[src/rtl/integer_cube.sv]
// Sequential unsigned cuber: result = x*x*x via one shift-add multiplier used for two passes.
// Optional INTEGER_CUBE_EARLY_EXIT_EN ends each pass once the remaining multiplier bits are zero.
module integer_cube #(
   parameter int WIDTH = 8
) (
   input  logic                 clk_i,
   input  logic                 rst_i,
   input  logic                 start_i,
   input  logic [WIDTH-1:0]     x_i,
   output logic                 busy_o,
   output logic                 done_o,
   output logic [3*WIDTH-1:0]   result_o
);

   localparam int RW = 3 * WIDTH;
   localparam int CW = (WIDTH > 1) ? $clog2(WIDTH) : 1;

   localparam logic [1:0] S_IDLE = 2'd0;
   localparam logic [1:0] S_SQ   = 2'd1;
   localparam logic [1:0] S_CUBE = 2'd2;
   localparam logic [1:0] S_DONE = 2'd3;

   logic [1:0]         state_q, state_d;
   logic [WIDTH-1:0]   op_q, op_d;
   logic [WIDTH-1:0]   shf_q, shf_d;
   logic [2*WIDTH-1:0] sq_q, sq_d;
   logic [RW-1:0]      acc_q, acc_d;
   logic [CW-1:0]      cnt_q, cnt_d;
   logic [RW-1:0]      res_q, res_d;

   logic [RW-1:0]      mcand, addend, sum;
   logic               last;

   // One datapath serves both passes; only the multiplicand source differs.
   always_comb begin
      mcand  = (state_q == S_CUBE) ? RW'(sq_q) : RW'(op_q);
      addend = shf_q[0] ? (mcand << cnt_q) : '0;
      sum    = acc_q + addend;
      last   = (cnt_q == CW'(WIDTH - 1));
`ifdef INTEGER_CUBE_EARLY_EXIT_EN
      last   = last || ((shf_q >> 1) == '0);
`endif
   end

   always_comb begin
      state_d = state_q;
      op_d    = op_q;
      shf_d   = shf_q;
      sq_d    = sq_q;
      acc_d   = acc_q;
      cnt_d   = cnt_q;
      res_d   = res_q;
      case (state_q)
         S_IDLE, S_DONE: begin
            if (start_i) begin
               op_d    = x_i;
               shf_d   = x_i;
               acc_d   = '0;
               cnt_d   = '0;
               state_d = S_SQ;
            end else begin
               state_d = S_IDLE;
            end
         end
         S_SQ, S_CUBE: begin
            if (last) begin
               acc_d = '0;
               cnt_d = '0;
               if (state_q == S_SQ) begin
                  sq_d    = sum[2*WIDTH-1:0];
                  shf_d   = op_q;
                  state_d = S_CUBE;
               end else begin
                  res_d   = sum;
                  state_d = S_DONE;
               end
            end else begin
               shf_d = shf_q >> 1;
               acc_d = sum;
               cnt_d = cnt_q + CW'(1);
            end
         end
         default: state_d = S_IDLE;
      endcase
   end

   always_ff @(posedge clk_i or posedge rst_i) begin
      if (rst_i) begin
         state_q <= S_IDLE;
         op_q    <= '0;
         shf_q   <= '0;
         sq_q    <= '0;
         acc_q   <= '0;
         cnt_q   <= '0;
         res_q   <= '0;
      end else begin
         state_q <= state_d;
         op_q    <= op_d;
         shf_q   <= shf_d;
         sq_q    <= sq_d;
         acc_q   <= acc_d;
         cnt_q   <= cnt_d;
         res_q   <= res_d;
      end
   end

   assign busy_o   = (state_q == S_SQ) || (state_q == S_CUBE);
   assign done_o   = (state_q == S_DONE);
   assign result_o = res_q;

endmodule
[config.mk]
export PLATFORM = ihp-sg13g2
export DESIGN_NAME = integer_cube
export DESIGN_NICKNAME = d
export VERILOG_FILES = /design/src/rtl/integer_cube.sv
export SDC_FILE = /design/constraint.sdc
export NUM_CORES = 1
export LEC_CHECK = 0
export BUFFER_PORTS_ARGS = -buffer_cell sg13g2_buf_2
export CORE_UTILIZATION = 38
export DETAILED_ROUTE_END_ITERATION = 7
export GPL_ROUTABILITY_DRIVEN = 0
export PLACE_DENSITY = 0.58
export SLEW_MARGIN = 20
export SYNTH_ARGS = -nofsm -noshare
export SYNTH_HDL_FRONTEND = slang
export SYNTH_SLANG_ARGS = --single-unit
[constraint.sdc]
create_clock -name clk_i -period 8.8 [get_ports clk_i]
set_input_delay 0.88 -clock clk_i [delete_from_list [all_inputs] [get_ports clk_i]]
set_output_delay 0.88 -clock clk_i [all_outputs]
set_load 0.05 [all_outputs]
==> metrics, run 1 <==
Remaining DRCs 0; Core ar. 0.0268 mm^2; Via density 6.72; failing checks max-fanout violations; Crit Reg-Reg Startpoint state_q[1]; worst slew pin tran approximately 0.59 ns; Well Taps 0; Starting Density 38.8%; clock-pin slew on the worst setup and hold paths around 0.030 ns; dpl cell area between 0.01 and 0.015 mm^2; Yosys top cell area share 40.0%; P_leak around 1.0 uW; Ys Warns 1; worst path required time around 9.0 ns; Switching Fraction ~31%; Hold Path Cell Cnt 2; GRT Resource Usage Total between 7 and 8%; worst min-delay path category reg2reg; Clock power frac between 20% and 30%; post-synth top area cell dfrbpq_1; RSZ-0062 raised after global routing false; Primary FF master, synth dfrbpq_1; IO buf count 36; DR vias just under 5000; DIE AREA 0.0402 mm^2; drt initial violations ~320; Inserted Clock Buffers 17; fmax roughly 260 MHz; synthesis-stage register bit count 85; Reg2Reg Depth 18; top cells by count, synth nand2_1 (95), dfrbpq_1 (85), o21ai_1 (70); internal power 1210 uW; WL/cell between 20 and 30 um; Pre-Repair DR Iteration Count 4; postcts setup bufs 0; Worst Skew ~0.0054 ns; Die Y 200 um; final setup violating endpoints 0; hold buffers post-CTS 0; post-synth net total roughly 680; crit path DAT just under 4 ns; Crit Path Class reg2reg; Max Cap Viol 0; status finished, violations left; Routed WL 20.3 mm; Comb pwr share between 30% and 40%; crit end category flip-flop; sequential power share around 44%; vias in the first global route between 5000 and 6000; clock sinks 85; number of antenna diodes 0; Max VDD drop between 2 and 2.5 mV; crit start category flip-flop; most common cell in the synthesized netlist nand2_1; Clock Latency Late Sink about 0.30 ns; largest net degree at the start of global routing 17; endpoints failing hold 0; fin crit period between 3 and 4 ns; Synth Instances between 600 and 700; CP max FO 8; total power per unit cell area between 150 and 200 mW/mm^2; worst rel slew slack around three quarters; Final #Nets 734; CTS max path bufs 2; row cnt 43; Ports 37; hpwl dp approximately 16 mm; clk root buf buf_8; synth unique cells 33; net switching power 534 uW; worst r2r dst acc_q[21]; hold endpoint result_o[9]; Worst Min Path Start result_o[9]; antenna violations before repair 0; finished layout cell area 0.0115 mm^2; Post-Route Utilization ~43%; synthesized cell area around 0.010 mm^2; r2r setup slk 5.02 ns; GRT Residual Overflow 0; Final period util a little over two fifths; ANT nets after route 0; Post-CTS Resized 0; first-pass GRT wire length 32.4 mm; Seq/Total Area, Yosys 40.0%; Slew Limit Fails 0; Die W around 200 um; TNS Setup 0 ns; CTS H-tree lvls 4; Synth area leaders dfrbpq_1 (40%), mux2_1 (9.8%), nand2_1 (6.6%), o21ai_1 (6.1%), mux4_1 (4.8%); CTS tree built; max-fanout violation count 1; share of cells above drive strength 1 about 7.8%; Area growth syn-to-layout 10.5%; syn avg cell area roughly 16 um^2
-- logic make-up (layout without fill, tap and decap cells) --
kind of cell | count (synthesis) | in the layout | synth area share, %
mux | 69 | 69 | 14.5
xor+xnor | 37 | 37 | 5.16
compound gates | 160 | 160 | 15.3
buf+inv | 73 | 139 | 5.23
simple gates | 242 | 242 | 19.7
flops | 85 | 85 | 40.0
-- state kept, by name (all words and copies together) (netlist names) --
| register | cells |
|---|---|
| sq_q | 16 |
| result_o | 24 |
| acc_q | 24 |
| state_q | 2 |
| op_q | 8 |
| shf_q | 8 |
| cnt_q | 3 |
-- metal layers --
layer	GRT usage [%]	routed length [um]	share of wire, %	up-vias
Metal4	0	650	3.2	2
Metal1	-	-	-	2528
Metal5	0	5	0.025	-
Metal3	11.9	9420	46	114
Metal2	16.5	10200	50	2277
-- area by class of cell --
class                   count  area, um^2
inverters                  25         136
flip-flops and latches     85        4160
multi-input cells         508        5690
clock inverters            11        59.9
clock buffers              17         749
fillers                  1661       15300
repair buffers             86         689
-- cell usage in the layout, fill, tap and decap left out, drive strengths merged --
cell and count:
xnor2 24, or3 2, a22oi 25, nand4 5, o21ai 70, nand2b 11, nand3 18, a21oi 44
nor2b 11, nand2 96, mux2 56, xor2 13, mux4 13, buf 103, inv 36, a21o 11
nand3b 1, or4 1, and4 3, and3 8, a221oi 10, nor3 14, nor4 3, dfrbpq 85
and2 22, nor2 41, or2 6
-- per-stage QoR --
step | std cells | setup slack (ns) | hold WS (ns) | total power [uW]
after global routing | 732 | 4.75 | 0.296 | 1850
final | 732 | 5.02 | 0.282 | 1750
after floorplan | 666 | 5.96 | 0.263 | 1210
after global placement | 704 | 5.28 | 0.272 | 1330
after detailed placement | 704 | 5.12 | 0.277 | 1350
after CTS | 732 | 5.09 | 0.286 | 1760
-- worst max-delay path by stage --
stage,to,from,cells after the start
floorplan,acc_q[21],state_q[1],18
global route,acc_q[21],state_q[1],18
finish,acc_q[21],state_q[1],18
CTS,acc_q[21],state_q[1],18
global placement,acc_q[21],state_q[1],18
detailed placement,acc_q[21],state_q[1],18
-- worst max-delay path: stages, from the launching register on --
cell	delay, ns
dfrbpq_1	0.23
nor2b_2	0.17
buf_1	0.22
buf_1	0.26
mux2_1	0.27
a21oi_1	0.10
o21ai_1	0.14
o21ai_1	0.24
a21oi_1	0.11
a22oi_1	0.19
nand4_1	0.28
nand3_1	0.12
nand3_1	0.17
o21ai_1	0.08
nand4_1	0.23
a221oi_1	0.37
xor2_1	0.24
a21o_1	0.15
a21o_1	0.10
-- power groups by stage --
stage / Combinational (uW) / Sequential, uW / Clock (uW)
after floorplan: 484 / 725 / 0
after global placement: 569 / 763 / 0
after detailed placement: 583 / 766 / 0
after CTS: 583 / 763 / 411
after global routing: 645 / 777 / 427
final: 584 / 761 / 405
Power figures use the tool's default switching activity.
==> run 2, diff against run 1 <==
==> constraint.sdc (replaced) <==
create_clock -name clk_i -period 3.8 [get_ports clk_i]
set_input_delay 0.38 -clock clk_i [delete_from_list [all_inputs] [get_ports clk_i]]
set_output_delay 0.38 -clock clk_i [all_outputs]
set_load 0.05 [all_outputs]
==> run 2 against run 1 <==
Against the previous run:
- cell count increased by 0.96%
- first-iteration DRC count shrank 28%
- clock skew increased by 0.016 ns
- total power up 130%
- clock-buffer cell count is the same
- the run still ends with max-fanout violations unresolved
- worst hold slack got worse by 0.010 ns
- sequential share of layout area fell by 0.18 points
==> metrics, run 2 (synthesized netlist as in run 1, its figures left out) <==
hold_ws 0.271 ns (-0.0101 ns); clock sinks 85 (unchanged); failing checks max-fanout violations; worst slew pin tran 0.591 ns (+0.00279 ns); CP max FO 8 (unchanged); Well Taps 0 (unchanged); Die Y 200 um (unchanged); most frequent cells in the layout nand2_1 (95), dfrbpq_1 (85), o21ai_1 (70); Inserted Clock Buffers 17 (unchanged); crit start category flip-flop; commonest non-fill, non-tap cell in the layout nand2_1; fmax 295 MHz (+12%); DIE AREA 0.0402 mm^2 (unchanged); CTS tree built; P_leak 1.01 uW (-0.28%); Final period util 89.2% (+46 points); endpoints failing hold 0 (unchanged); hpwl dp 16.0 mm (-0.29%); final worst slack 0.410 ns (-4.61 ns); Pre-Repair DR Iteration Count 4 (unchanged); max-fanout violation count 1 (unchanged); clk root buf buf_8; GRT Resource Usage Total 6.96% (-0.056 points); status finished, violations left; fin crit period 3.39 ns (-0.391 ns); vias in the first global route 5002 (-0.77%); WL/cell 27.4 um (-1.3%); Max Cap Viol 0 (unchanged); RSZ-0062 raised after global routing false; crit end category flip-flop; Routed WL 20.2 mm (-0.36%); Slew Limit Fails 0 (unchanged); Reg2Reg Depth 18 (unchanged); r2r setup slk 0.41 ns (-4.61 ns); final setup violating endpoints 0 (unchanged); Die W 200 um (unchanged); largest net degree at the start of global routing 17 (unchanged); clock-pin slew on the worst setup and hold paths 0.03 ns (about the same); DR vias 4939 (+0.37%); IO buf count 36 (unchanged); Crit Path Class reg2reg; hold buffers post-CTS 0 (unchanged); worst min-delay path category in2reg; share of cells above drive strength 1 8.25% (+0.47 points); Ports 37 (unchanged); crit path DAT 3.55 ns (-0.41 ns); Hold Path Cell Cnt 2 (unchanged); postcts setup bufs 0 (unchanged); GRT Residual Overflow 0 (unchanged); Final #Nets 741 (+0.95%); Max VDD drop 3.80 mV (+85%); ANT nets after route 0 (unchanged); FILL cells 1665 (+0.24%); drt initial violations 228 (-28%); Area growth syn-to-layout 11.0%; Post-CTS Resized 0 (unchanged); row cnt 43 (unchanged); Remaining DRCs 0 (unchanged); TNS Setup 0 ns (unchanged); worst rel slew slack 76.4% (-0.11 points); DP Worst Slack 0.281 ns (-4.84 ns); Worst Skew 0.0218 ns (+0.0164 ns); first-pass GRT wire length 32.2 mm (-0.38%); Core ar. 0.0268 mm^2 (unchanged); total power per unit cell area 351 mW/mm^2 (+130%); Via density 6.68 (-0.58%); CTS H-tree lvls 4 (unchanged); antenna violations before repair 0 (unchanged); worst path required time 3.96 ns (-5.02 ns); Clock Latency Late Sink 0.31 ns (about the same); CTS max path bufs 2 (unchanged); number of antenna diodes 0 (unchanged); Starting Density 38.8% (unchanged)
run 2: final timing paths:
kind	startpoint	endpoint
setup / recovery	state_q[1]	acc_q[22]
hold / removal	x_i[2]	op_q[2]
setup reg to reg	state_q[1]	acc_q[22]
hold reg to reg	result_o[13]	result_o[13]
max in group asynchronous	rst_i	sq_q[6]
min in group asynchronous	rst_i	result_o[22]
run 2: worst max-delay path, cell delays in order, from the launching register on:
cell	delay, ns
dfrbpq_1	0.22
nor2b_2	0.18
buf_2	0.19
mux2_1	0.25
a21oi_1	0.10
o21ai_1	0.16
o21ai_1	0.25
a21oi_1	0.13
a22oi_1	0.17
nand4_1	0.27
nand3_1	0.12
nand3_1	0.16
o21ai_1	0.08
nand4_1	0.23
a221oi_1	0.25
buf_2	0.14
nor3_1	0.07
or3_1	0.18
a22oi_1	0.08
run 2: power breakdown:
group	switching [uW]	total, uW	internal (uW)
registers	186	1750	1560
logic	764	1380	613
clock network	290	930	639
total	1240	4060	2820
run 2: metal layers:
layer   routed length [um]  global-route usage, %
Metal5                   0                      0
Metal4                 371                 0.0555
Metal3                9430                   11.8
Metal2               10400                   16.4
run 2: cell type report:
| class | instances | area, um^2 | share of cell area, % |
|---|---|---|---|
| Clock inverter | 11 | 59.9 | 0.518 |
| Inverter | 25 | 136 | 1.18 |
| Sequential cell | 85 | 4160 | 36.1 |
| Timing Repair Buffer | 93 | 748 | 6.47 |
| Clock buffer | 17 | 749 | 6.49 |
| Multi-Input combinational cell | 508 | 5690 | 49.3 |
run 2: stage by stage:
step | utilization [%] | total power (uW) | std cells | cell area, um^2
finish | 43.0 | 4060 | 739 | 11500
global route | 43.0 | 4300 | 739 | 11500
CTS | 42.9 | 4070 | 733 | 11500
detailed placement | 39.8 | 3130 | 705 | 10700
global placement | 39.8 | 3100 | 705 | 10700
floorplan | - | 2800 | 666 | 10400
==> run 3, diff against run 2 <==
--- a/config.mk
+++ b/config.mk
@@ -10,6 +10,7 @@
 export DETAILED_ROUTE_END_ITERATION = 7
 export GPL_ROUTABILITY_DRIVEN = 0
 export PLACE_DENSITY = 0.58
+export REMOVE_ABC_BUFFERS = 1
 export SLEW_MARGIN = 20
 export SYNTH_ARGS = -nofsm -noshare
 export SYNTH_HDL_FRONTEND = slang
==> run 3 against run 2 <==
Against the previous run:
- fmax shrank 0.91%
- global-route usage unchanged
- clock skew is 0.0031 ns higher
- worst hold slack improved by 0.0010 ns
- design area barely moved
- clock-buffer cell count unchanged
- register-to-register slack lost 0.03 ns
- the flow still finishes with violations (max-fanout violations)
- critical path depth is 1 higher
- largest cell class unchanged
==> metrics, run 3 (synthesized netlist as in run 1, its figures left out) <==
status finished, violations left; failing checks max-fanout violations; P_leak 1.02 uW (+0.54%); Worst Min Path Start x_i[2]; Reg2Reg Depth 19 (+1); RSZ-0062 raised after global routing false; vias in the first global route 4948 (-1.1%); crit end category flip-flop; Well Taps 0 (unchanged); Crit path largest cell delay 0.29 ns (+0.02 ns); fmax 292 MHz (-0.91%); Crit Path Class reg2reg; Max Cap Viol 0 (unchanged); DR vias 4961 (+0.45%); antenna violations before repair 0 (unchanged); final setup violating endpoints 0 (unchanged); worst r2r dst acc_q[21]; worst min-delay path category in2reg; clk root buf buf_8; worst rel slew slack 84.1% (+7.7 points); DIE AREA 0.0402 mm^2 (unchanged); Final #Nets 739 (-0.27%); TNS Setup 0 ns (unchanged); Routed WL 20.2 mm (-0.23%); Slew Limit Fails 0 (unchanged); Crit-path slowest cell nor2b_2; Clock Latency Late Sink 0.31 ns (about the same); crit start category flip-flop; Critical Path End acc_q[21]; Starting Density 38.8% (unchanged); ANT nets after route 0 (unchanged); clock sinks 85 (unchanged); number of antenna diodes 0 (unchanged); largest net degree at the start of global routing 17 (unchanged); worst path required time 4.00 ns (+0.04 ns); Pre-Repair DR Iteration Count 4 (unchanged); Area growth syn-to-layout 11.0% (about the same); WL/cell 27.4 um (about the same); GRT Residual Overflow 0 (unchanged); worst slew pin tran 0.398 ns (-0.193 ns); finished layout cell area 0.0115 mm^2 (about the same); CTS H-tree lvls 4 (unchanged); Remaining DRCs 0 (unchanged); clock-pin slew on the worst setup and hold paths 0.03 ns (about the same); hold buffers post-CTS 0 (unchanged); total power per unit cell area 351 mW/mm^2 (about the same); CP max FO 7 (-1); r2r setup slk 0.38 ns (-0.03 ns); CP startpoint state_q[1]; Max VDD drop 8.13 mV (+110%); Inserted Clock Buffers 17 (unchanged); commonest non-fill, non-tap cell in the layout nand2_1; fin crit period 3.42 ns (+0.0310 ns); hold_ws 0.273 ns (+0.00104 ns); Worst Skew 0.0249 ns (+0.00311 ns); hpwl dp 16.1 mm (+0.60%); dpl cell area 0.0107 mm^2 (+0.22%); worst path cell trace nor2b_2, buf_2, buf_2, mux2_1, mux4_1, a22oi_1, nand2b_1, a221oi_1, and2_1, nand4_1, nand3_1, nand3_1, o21ai_1, nand4_1, a221oi_1, buf_2, xor2_1, a21o_1, a21o_1; endpoints failing hold 0 (unchanged); Via density 6.73 (+0.72%); max-fanout violation count 1 (unchanged); first-pass GRT wire length 32.2 mm (-0.13%); most used cell, CP buf_2; IO buf count 36 (unchanged); drt initial violations 263 (+15%); Ports 37 (unchanged); row cnt 43 (unchanged); crit path DAT 3.62 ns (+0.07 ns); Die W 200 um (unchanged); Die Y 200 um (unchanged); share of cells above drive strength 1 8.55% (+0.29 points); CTS tree built; Core ar. 0.0268 mm^2 (unchanged); CTS max path bufs 2 (unchanged); most frequent cells in the layout nand2_1 (95), dfrbpq_1 (85), o21ai_1 (70); Crit Reg-Reg Startpoint state_q[1]; GRT Resource Usage Total 6.96% (unchanged); Final period util 90.0% (+0.82 points)
run 3: final cells by class:
type                    count  area, um^2
inverters                  25         136
clock buffers              17         749
repair buffers             91         735
multi-input cells         508        5700
flip-flops and latches     85        4160
clock inverters            11        59.9
fillers                  1648       15300
run 3: power breakdown:
| part | internal (uW) | switching, uW | total (uW) |
|---|---|---|---|
| logic | 617 | 755 | 1370 |
| clock network | 639 | 285 | 926 |
| registers | 1560 | 194 | 1760 |
| total | 2820 | 1230 | 4060 |
run 3: critical path, delay by kind of cell, from the launching register on:
family,cells,cell delay [ns]
AO/OA/AOI/OAI,6,0.83
XOR/XNOR,1,0.16
buffers and inverters,3,0.46
flip-flops,1,0.24
multiplexers,2,0.42
AND/OR/NAND/NOR,7,1.19
run 3: routing by layer:
metal	track usage [%]	up-vias	routed length (um)
Metal5	0	-	2
Metal4	0.643	2	866
Metal2	16.6	2290	10200
Metal3	11.2	120	9110
Metal1	-	2549	-
run 3: worst min path at each step:
stage,end,depth (start not counted)
final,op_q[2],2
after CTS,op_q[0],2
after global placement,result_o[12],2
after detailed placement,shf_q[5],2
after global routing,op_q[2],2
after floorplan,shf_q[1],2
run 3: metrics by stage:
step	setup slack (ns)	instances	utilization (%)	total power, uW
after floorplan	0.657	618	-	2740
after global placement	0.371	708	39.9	3090
after detailed placement	0.274	708	39.9	3130
after CTS	0.261	736	42.9	4080
after global routing	0.0657	737	43.0	4300
final	0.379	737	43.0	4060
run 3: timing repair:
item,4_1_cts,5_1_grt
setup endpoints to repair,0,4
setup buffers,0,1
gates resized for setup,0,1
